==> config.mk <==
export PLATFORM = asap7
export DESIGN_NAME = stepper_indexer
export DESIGN_NICKNAME = d
export VERILOG_FILES = /design/src/rtl/stepper_indexer.sv
export SDC_FILE = /design/constraint.sdc
export NUM_CORES = 1
export LEC_CHECK = 0
export BUFFER_PORTS_ARGS = -buffer_cell BUFx3_ASAP7_75t_R
export CAP_MARGIN = 20
export CORE_ASPECT_RATIO = 0.7
export CORE_MARGIN = 2.5
export CORE_UTILIZATION = 55
export CORNER = BC
export DETAILED_ROUTE_END_ITERATION = 12
export PLACE_DENSITY_LB_ADDON = 0.25
export SETUP_SLACK_MARGIN = 40.0
export SYNTH_ARGS = -nofsm -noshare
export SYNTH_HDL_FRONTEND = slang
export SYNTH_SLANG_ARGS = --single-unit
export TNS_END_PERCENT = 100
==> constraint.sdc <==
# times in ps, capacitances in fF
create_clock -name clk -period 230 [get_ports clk]
set_clock_uncertainty 20 [all_clocks]
set_input_delay 11.5 -clock clk [delete_from_list [all_inputs] [get_ports clk]]
set_output_delay 11.5 -clock clk [all_outputs]
set_load 3 [all_outputs]
==> src/rtl/stepper_indexer.sv <==
// Carousel indexer: turns a slot request into the shortest-direction run of
// stepper phase patterns, with a prescaled step rate and done/err pulses.
`timescale 1ns/1ps
module stepper_indexer #(
    parameter int NUM_SLOTS      = 4,
    parameter int STEPS_PER_SLOT = 512,
    parameter int STEP_DIV       = 200000,
    parameter int HOLD           = 1,
    localparam int SLOT_W        = ($clog2(NUM_SLOTS) > 1) ? $clog2(NUM_SLOTS) : 1
) (
    input  logic              clk,
    input  logic              rst,
    input  logic              cmd_valid,
    input  logic [SLOT_W-1:0] cmd_slot,
    input  logic              cmd_half,
    output logic              cmd_ready,
    output logic              busy,
    output logic              done,
    output logic              err,
    output logic [SLOT_W-1:0] cur_slot,
    output logic [3:0]        coils
);

    // Worst case is half the ring in half-step mode: NUM_SLOTS * STEPS_PER_SLOT steps.
    localparam int STEP_W = $clog2(NUM_SLOTS * STEPS_PER_SLOT + 1);
    localparam int PRE_W  = $clog2(STEP_DIV);
    localparam logic [PRE_W-1:0]  DIV_LAST = PRE_W'(STEP_DIV - 1);
    localparam logic [SLOT_W:0]   N_V      = (SLOT_W + 1)'(NUM_SLOTS);
    localparam logic [SLOT_W:0]   HALF_V   = (SLOT_W + 1)'(NUM_SLOTS / 2);

    typedef enum logic [1:0] {IDLE = 2'd0, MOVE = 2'd1, DONE = 2'd2} state_t;

    state_t              state_r, state_s;
    logic [2:0]          p_r, p_s, p_inc_s;
    logic [SLOT_W-1:0]   cur_slot_r, cur_slot_s, target_r, target_s;
    logic                rev_r, rev_s, half_r, half_s;
    logic [PRE_W-1:0]    presc_r, presc_s;
    logic [STEP_W-1:0]   steps_r, steps_s, steps_load_s;
    logic [SLOT_W:0]     diff_s, slots_s;
    logic                fwd_s, accept_s;
    logic                done_r, done_s, err_r, err_s, busy_r, busy_s, ready_r, ready_s;
    logic [3:0]          coils_r, coils_s;

    function automatic logic [3:0] phase_pattern(input logic [2:0] idx);
        logic [3:0] pat;
        case (idx)
            3'd0:    pat = 4'b1000;
            3'd1:    pat = 4'b1100;
            3'd2:    pat = 4'b0100;
            3'd3:    pat = 4'b0110;
            3'd4:    pat = 4'b0010;
            3'd5:    pat = 4'b0011;
            3'd6:    pat = 4'b0001;
            3'd7:    pat = 4'b1001;
            default: pat = 4'b0000;
        endcase
        return pat;
    endfunction

    // Command decode: ring distance, direction choice and step budget.
    always_comb begin
        accept_s = cmd_valid && ready_r;
        if ({1'b0, cmd_slot} >= {1'b0, cur_slot_r}) begin
            diff_s = {1'b0, cmd_slot} - {1'b0, cur_slot_r};
        end else begin
            diff_s = {1'b0, cmd_slot} + N_V - {1'b0, cur_slot_r};
        end
        fwd_s        = (diff_s <= HALF_V);
        slots_s      = fwd_s ? diff_s : (N_V - diff_s);
        steps_load_s = STEP_W'(slots_s) * STEP_W'(STEPS_PER_SLOT);
        if (cmd_half) begin
            steps_load_s = steps_load_s << 1'b1;
        end else begin
            steps_load_s = steps_load_s;
        end
        p_inc_s = half_r ? 3'd1 : 3'd2;
    end

    // Next-state and next-output logic.
    always_comb begin
        state_s    = state_r;
        p_s        = p_r;
        cur_slot_s = cur_slot_r;
        target_s   = target_r;
        rev_s      = rev_r;
        half_s     = half_r;
        presc_s    = presc_r;
        steps_s    = steps_r;
        done_s     = 1'b0;
        err_s      = 1'b0;
        case (state_r)
            IDLE: begin
                if (!accept_s) begin
                    state_s = IDLE;
                end else if ({1'b0, cmd_slot} >= N_V) begin
                    err_s = 1'b1;
                end else if (cmd_slot == cur_slot_r) begin
                    done_s = 1'b1;
                end else begin
                    state_s  = MOVE;
                    target_s = cmd_slot;
                    rev_s    = ~fwd_s;
                    half_s   = cmd_half;
                    presc_s  = '0;
                    steps_s  = steps_load_s;
                end
            end
            MOVE: begin
                if (presc_r == DIV_LAST) begin
                    presc_s = '0;
                    p_s     = rev_r ? (p_r - p_inc_s) : (p_r + p_inc_s);
                    steps_s = steps_r - STEP_W'(1);
                    if (steps_r == STEP_W'(1)) begin
                        state_s    = DONE;
                        done_s     = 1'b1;
                        cur_slot_s = target_r;
                    end else begin
                        state_s = MOVE;
                    end
                end else begin
                    presc_s = presc_r + PRE_W'(1);
                end
            end
            DONE:    state_s = IDLE;
            default: state_s = IDLE;
        endcase
        ready_s = (state_s == IDLE);
        busy_s  = (state_s == MOVE);
        coils_s = (busy_s || (HOLD != 0)) ? phase_pattern(p_s) : 4'b0000;
    end

    // State and output registers; reset abandons any move in progress.
    always_ff @(posedge clk or posedge rst) begin
        if (rst) begin
            state_r    <= IDLE;
            p_r        <= 3'd0;
            cur_slot_r <= '0;
            target_r   <= '0;
            rev_r      <= 1'b0;
            half_r     <= 1'b0;
            presc_r    <= '0;
            steps_r    <= '0;
            done_r     <= 1'b0;
            err_r      <= 1'b0;
            busy_r     <= 1'b0;
            ready_r    <= 1'b0;
            coils_r    <= 4'b0000;
        end else begin
            state_r    <= state_s;
            p_r        <= p_s;
            cur_slot_r <= cur_slot_s;
            target_r   <= target_s;
            rev_r      <= rev_s;
            half_r     <= half_s;
            presc_r    <= presc_s;
            steps_r    <= steps_s;
            done_r     <= done_s;
            err_r      <= err_s;
            busy_r     <= busy_s;
            ready_r    <= ready_s;
            coils_r    <= coils_s;
        end
    end

    assign cmd_ready = ready_r;
    assign busy      = busy_r;
    assign done      = done_r;
    assign err       = err_r;
    assign cur_slot  = cur_slot_r;
    assign coils     = coils_r;

endmodule

==> impl_metrics.yaml, run 1 <==
status:
  status: "finished, final reports clean"
grt:
  overflow: 0
  grtUsageTotal_pct: 5.707
  grt_pass1_vias: 2881
  grt_first_pass_wirelength_um: 1410
  grt_max_degree: 48
hold_path:
  whs_path_depth: 5
  min-delay-start: "cmd_slot[0]"
  hp-class: "in2reg"
  min_to: "target_r[0]"
synthesis:
  yosys_warnings: 1
  ys_seq_elements: 47
  ys_seq_area_share_pct: 43.78
  ys_types: 40
  ys.flop_type: "DFFASRHQNx1"
  synth_top_area_share_pct: 43.78
  synthTopCellsByArea: "DFFASRHQNx1 44%, AO21x1 5.6%, OA21x2 5.0%"
  synthCells: 281
  async_reset_ff_share_pct: 100.0
  netlist_area_sq_um: 40.69
  avgSynthCellArea_sq_um: 0.1448
  yosys.area.top_type: "DFFASRHQNx1"
critical_path:
  end_kind: "flip-flop"
  worst_setup_path_start_kind: "flip-flop"
  reg2reg_slack_ps: 2
  path_class: "reg2reg"
  critPathRequiredTime_ps: 240
  worst_r2r_path_depth: 6
  arrival_ps: 238
  critPathLaunch: "presc_r[17]"
  critPathMaxFanout: 5
  reg2reg_to: "coils[1]"
  rr_startpoint: "presc_r[17]"
clock_network:
  h-tree-depth: 2
  cts.sinks: 47
  clock_path_buffers: 2
  cts_tree: "built"
  clk_latency_ps: 44
  cts_buffers: 5
  clkTransAtPathRegs_ps: 35
  cts-root-buf: "BUFx2"
timing:
  hold_viol_final: 0
  hold_slack_ps: 2.814
  maxSlewViolCount: 0
  fin_setup_tns_ps: 0
  slew_headroom_pct: 66.09
  finalSetupViolations: 0
  min_period_ps: 227.7
  worst_pin_slew_ps: 108.5
  fmaxAchievable_mhz: 4392
  fin_crit_sh_pct: 99.00
  rsz0062_at_grt: "true"
floorplanning:
  rows: 25
  die_w_um: 15.28
  fp.dieH_um: 12.20
  io_pins: 16
  core_sq_um: 68.89
  start_util_pct: 59.07
  dieArea_sq_um: 186.4
routing:
  num_vias: 3261
  wire_per_inst_um: 1.929
  highest_layer: "M5"
  drc_errors: 0
  totalWireLength_um: 918
  m3WireLength_um: 440
  route.m4.wl_um: 136
  drt-initial-drc-count: 46
  drt_first_pass_iters: 4
  via_per_inst: 6.851
  ant_nets: 0
  wl_m2_um: 329
power:
  pwr_density_cell_mw_per_mm2: 7589
  p_leak_nw: 37.03
  vdd_drop_max_mv: 4.323
finish:
  antenna_cells: 0
  drive_above_1_share_pct: 44.37
  nets: 431
  syn_to_final_growth_pct: 33.43
  utilization_pct: 78.81
  fillers: 296
place:
  io_buffer_count: 14
  hpwlAfterDp_um: 598.7
  place_congestion: 0.5844
flow_run:
  maxCapViolCount: 0
-- flip-flops by register name, summed over array words and instances, names as in the netlist --
signal,count
steps_r,12
presc_r,18
half_r,1
state_r,1
busy,1
coils,4
p_r,3
cmd_ready,1
target_r,2
done,1
cur_slot,2
rev_r,1
-- logic make-up (layout without fill, tap and decap cells) --
group / count (synthesis) / in the layout / synth area share [%]
other: 2 / 48 / 0.2150
DFF: 47 / 47 / 43.78
and+or+nand+nor: 93 / 93 / 23.18
buffers and inverters: 46 / 145 / 7.094
xor gates and xnor gates: 9 / 9 / 3.583
AOI/OAI and AO/OA: 84 / 84 / 22.14
-- critical path: stages (launching register included) --
cell and delay (ps):
DFFASRHQNx1 54, NOR2x1 13, AND5x2 35, AND4x2 28
XNOR2x2 30, OR3x1 24, OAI21x1 7
-- area by class of cell --
| cell class | instances | area (sq um) | share of cell area [%] |
|---|---|---|---|
| flip-flops and latches | 47 | 17.82 | 32.81 |
| inverters | 36 | 1.648 | 3.034 |
| tie cells | 48 | 2.100 | 3.867 |
| repair buffers | 101 | 9.171 | 16.89 |
| well taps | 50 | 1.458 | 2.685 |
| multi-input cells | 186 | 21.33 | 39.29 |
| clock inverters | 2 | 0.1750 | 0.3222 |
| clock buffers | 6 | 0.5978 | 1.101 |
-- power by group --
part           switching (mW)  leakage, nW  internal, mW
Clock                   0.108        0.576        0.0662
Combinational          0.0202         31.2        0.0113
Sequential       0.0000000418         5.29         0.206
Total                   0.128         37.0         0.284
-- synthesized netlist by cell type, types with 2 or more instances --
cell type / count
INVx1: 35
AO21x2: 3
AO21x1: 26
AND5x2: 2
OR4x1: 7
XOR2x2: 2
AND2x2: 7
AOI21x1: 7
DFFASRHQNx1: 47
BUFx3: 2
BUFx2: 3
OAI22x1: 4
AND4x1: 12
XNOR2x2: 6
OA21x2: 20
AND5x1: 3
NOR2x1: 11
OR3x1: 9
OA211x2: 4
OAI21x1: 16
NOR2x2: 3
AND4x2: 3
AND3x1: 14
BUFx6f: 4
NAND2x1: 12
OR2x2: 5
-- routing by layer --
metal	vias up	global-route usage [%]
M7	-	0
M6	0	0
M5	0	0.8647
M4	11	1.911
M3	274	10.66
M2	1761	14.24
M1	1215	-
-- through the flow --
step / worst slack, ps / power (mW) / instances / cell area, sq um
finish: 2.311 / 0.4121 / 476 / 54.30
global route: 0.05410 / 0.4231 / 476 / 54.30
CTS: 7.512 / 0.4091 / 469 / 52.93
detailed placement: 0.6059 / 0.2353 / 411 / 47.28
global placement: 5.838 / 0.2353 / 411 / 47.28
floorplan: -9.212 / 0.2302 / 327 / 43.36
-- placed cells by master (no fill, tap or decap), types with 8 or more instances in the layout --
cell,netlist,routed
OA21x2,20,20
OR3x1,9,8
BUFx2,3,22
OAI21x1,16,16
AND3x1,14,9
AND4x1,12,11
BUFx6f,4,10
INVx1,35,33
BUFx3,2,74
TIEHIx1,1,47
NAND2x1,12,9
DFFASRHQNx1,47,47
NOR2x1,11,9
AO21x1,26,25
-- how the worst max path moves through the flow --
stage                        endpoint  cells after the start
after CTS                    coils[1]                      6
final                        coils[1]                      6
after detailed placement  presc_r[13]                      6
after floorplan            steps_r[9]                      8
after global placement    presc_r[13]                      6
after global routing         coils[1]                      6
-- repair_timing --
item,4_1_cts,5_1_grt
hold buffers,15,1
resized for setup,13,14
pin swaps,24,26
setup endpoints to repair,45,45
endpoints found under the hold margin,56,7
gates cloned,1,0
setup buffers,34,6
No activity file was read; power rests on OpenSTA's default activity.
==> inputs of run 2 (changes only) <==
--- a/config.mk
+++ b/config.mk
@@ -5,11 +5,12 @@
 export SDC_FILE = /design/constraint.sdc
 export NUM_CORES = 1
 export LEC_CHECK = 0
+export ABC_AREA = 1
 export BUFFER_PORTS_ARGS = -buffer_cell BUFx3_ASAP7_75t_R
 export CAP_MARGIN = 20
 export CORE_ASPECT_RATIO = 0.7
 export CORE_MARGIN = 2.5
-export CORE_UTILIZATION = 55
+export CORE_UTILIZATION = 56
 export CORNER = BC
 export DETAILED_ROUTE_END_ITERATION = 12
 export PLACE_DENSITY_LB_ADDON = 0.25
==> run 2 against run 1 <==
The flow now finishes with violations (negative hold slack). Register-to-register slack better by 2 ps. Wire length up 13%. Worst setup slack better by 1.8 ps. Critical path depth up 3. Power down 3.3%. Combinational power about the same. Highest routed layer unchanged.
==> impl_metrics.yaml, run 2 <==
critical_path:
  reg2reg_to: "steps_r[6]"
  reg2reg_slack_ps: 4
  crit_path_max_incr_delay_ps: 49
  arrival_ps: 236
  worst_r2r_path_depth: 9
  critPathMaxFanout: 6
  path_class: "reg2reg"
  worst_setup_path_start_kind: "flip-flop"
  critPathRequiredTime_ps: 240
  cp_slowest_cell: "DFFASRHQNx1"
  end_kind: "flip-flop"
  path_common_cell: "NOR2x2"
  crit_chain: "INVx2 -> NOR2x1 -> NAND2x1 -> NOR2x2 -> NAND2x2 -> NOR2x2 -> NOR2x2 -> BUFx6f -> AO22x2"
  rr_startpoint: "presc_r[9]"
finish:
  syn_to_final_growth_pct: 35.92
  antenna_cells: 0
  layout_commonest_cell: "BUFx3"
  nets: 494
  drive_above_1_share_pct: 41.80
  final_cell_mix: "85 x BUFx3, 47 x DFFASRHQNx1, 47 x TIEHIx1"
  largest_reg_flops: 18
  largest_register: "presc_r"
  final_area_sq_um: 60.74
synthesis:
  avgSynthCellArea_sq_um: 0.1371
  synth_common_cells: "52 x INVx1, 47 x DFFASRHQNx1, 41 x NAND2x1"
  ys_types: 34
  yosys.area.top_type: "DFFASRHQNx1"
  yosys_warnings: 1
  ys_seq_area_share_pct: 39.87
  async_reset_ff_share_pct: 100.0
  netlist_area_sq_um: 44.69
  synthTopCellsByArea: "DFFASRHQNx1 40%, NAND2x1 8.0%, NOR2x1 6.9%"
  synth_top_area_share_pct: 39.87
  yosysMostFrequentCell: "INVx1"
  ys_seq_elements: 47
  synthCells: 326
  ys.flop_type: "DFFASRHQNx1"
clock_network:
  cts_tree: "built"
  clk_latency_ps: 43
  clock_path_buffers: 2
  cts_buffers: 5
  cts.sinks: 47
  clkTransAtPathRegs_ps: 21
  cts-root-buf: "BUFx4"
  h-tree-depth: 2
floorplanning:
  fp.dieH_um: 12.47
  start_util_pct: 59.84
  die_w_um: 15.68
  dieArea_sq_um: 195.6
  rows: 26
  core_sq_um: 74.68
  io_pins: 16
timing:
  hold_slack_ps: -2.190
  hold_viol_final: 2
  slew_headroom_pct: 82.51
  maxSlewViolCount: 0
  finalSetupViolations: 0
  worst_pin_slew_ps: 55.98
  worst_slack_ps: 4.140
  rsz0062_at_grt: "true"
  fin_crit_sh_pct: 98.20
  fmaxAchievable_mhz: 4428
  fin_setup_tns_ps: 0
  min_period_ps: 225.9
power:
  combPwrFrac_pct: 7.8
  p_int_mw: 0.2816
  clkPwrFrac_pct: 39.4
  vdd_drop_max_mv: 4.632
  power.net_switching_mw: 0.1171
  p_leak_nw: 42.15
  finalPower_mw: 0.3987
  switching_share_pct: 29.37
  pwr-share-seq_pct: 52.8
  pwr_density_cell_mw_per_mm2: 6563
place:
  pre_cts_slack_ps: 4.057
  hpwlAfterDp_um: 671.1
  place_congestion: 0.5662
  io_buffer_count: 14
  dpl-instance-area_sq_um: 52.02
status:
  violations: "negative hold slack"
  status: "finished, violations left"
grt:
  grt_pass1_vias: 3054
  overflow: 0
  grt_first_pass_wirelength_um: 1527
  grtUsageTotal_pct: 5.941
  grt_max_degree: 34
routing:
  drt_first_pass_iters: 4
  drc_errors: 0
  drt-initial-drc-count: 77
  num_vias: 3523
  via_per_inst: 6.524
  totalWireLength_um: 1040
  wire_per_inst_um: 1.926
  ant_nets: 0
hold_path:
  hp-class: "in2async"
flow_run:
  maxCapViolCount: 0
[run 2: per-stage QoR]
| step | util, % | hold slack (ps) | instances |
|---|---|---|---|
| after floorplan | - | -5.579 | 372 |
| after detailed placement | 69.66 | 7.572 | 465 |
| after global placement | 69.66 | 7.182 | 465 |
| after CTS | 77.84 | 2.486 | 521 |
| after global routing | 81.34 | 2.489 | 540 |
| final | 81.34 | -2.190 | 540 |
[run 2: how the worst max path moves through the flow]
stage                           start          end  slack (ps)  depth (start not counted)
after global placement    presc_r[11]     coils[0]           8                          8
after CTS                  presc_r[1]  steps_r[10]          11                          9
after detailed placement  presc_r[11]     coils[3]           4                          8
after floorplan            presc_r[0]   steps_r[3]          -9                         10
final                      presc_r[9]   steps_r[6]           4                          9
after global routing       presc_r[9]  steps_r[11]        -0.4                         10
[run 2: cell type report]
type | instances | area, sq um
Multi-Input combinational cell | 214 | 25.41
Sequential cell | 47 | 17.82
Fill cell | 287 | 13.94
Timing Repair Buffer | 115 | 10.50
Inverter | 56 | 2.683
Tie cell | 48 | 2.100
Tap cell | 52 | 1.516
Clock buffer | 6 | 0.5832
Clock inverter | 1 | 0.07290
Timing Repair inverter | 1 | 0.05832
[run 2: kinds of logic after synthesis]
family	Yosys count	share of synthesized area (%)
AND/OR/NAND/NOR	132	30.38
AO/OA/AOI/OAI	69	17.78
buffers and inverters	63	7.113
flip-flops	47	39.87
XOR/XNOR	13	4.666
other	2	0.1958
[run 2: what timing repair did]
action	CTS	global route
resized for setup	24	20
endpoints found under the setup margin	43	42
hold buffers	18	0
gates cloned	0	1
pin swaps	32	22
hold endpoints to repair	23	0
setup buffers	31	18
[run 2: routing by layer]
metal	wire length, um	GRT usage, %	share of wire, %
M6	0	0	0
M4	151	2.359	15
M7	0	0	0
M2	361	14.47	35
M3	519	11.29	50
M5	6	0.6303	0.58
[run 2: power by group through the flow]
stage / Sequential [mW] / Combinational (mW) / Clock [mW]
floorplan: 0.218 / 0.0177 / 0
global placement: 0.217 / 0.0231 / 0
detailed placement: 0.217 / 0.0232 / 0
CTS: 0.210 / 0.0303 / 0.159
global route: 0.210 / 0.0335 / 0.167
finish: 0.210 / 0.0312 / 0.157
[run 2: worst max-delay path: cells and delay by family, from the launching register on]
| family | cells | cell delay, ps |
|---|---|---|
| AND/OR/NAND/NOR | 6 | 93 |
| AO/OA/AOI/OAI | 1 | 17 |
| buffers and inverters | 2 | 28 |
| flip-flops | 1 | 49 |
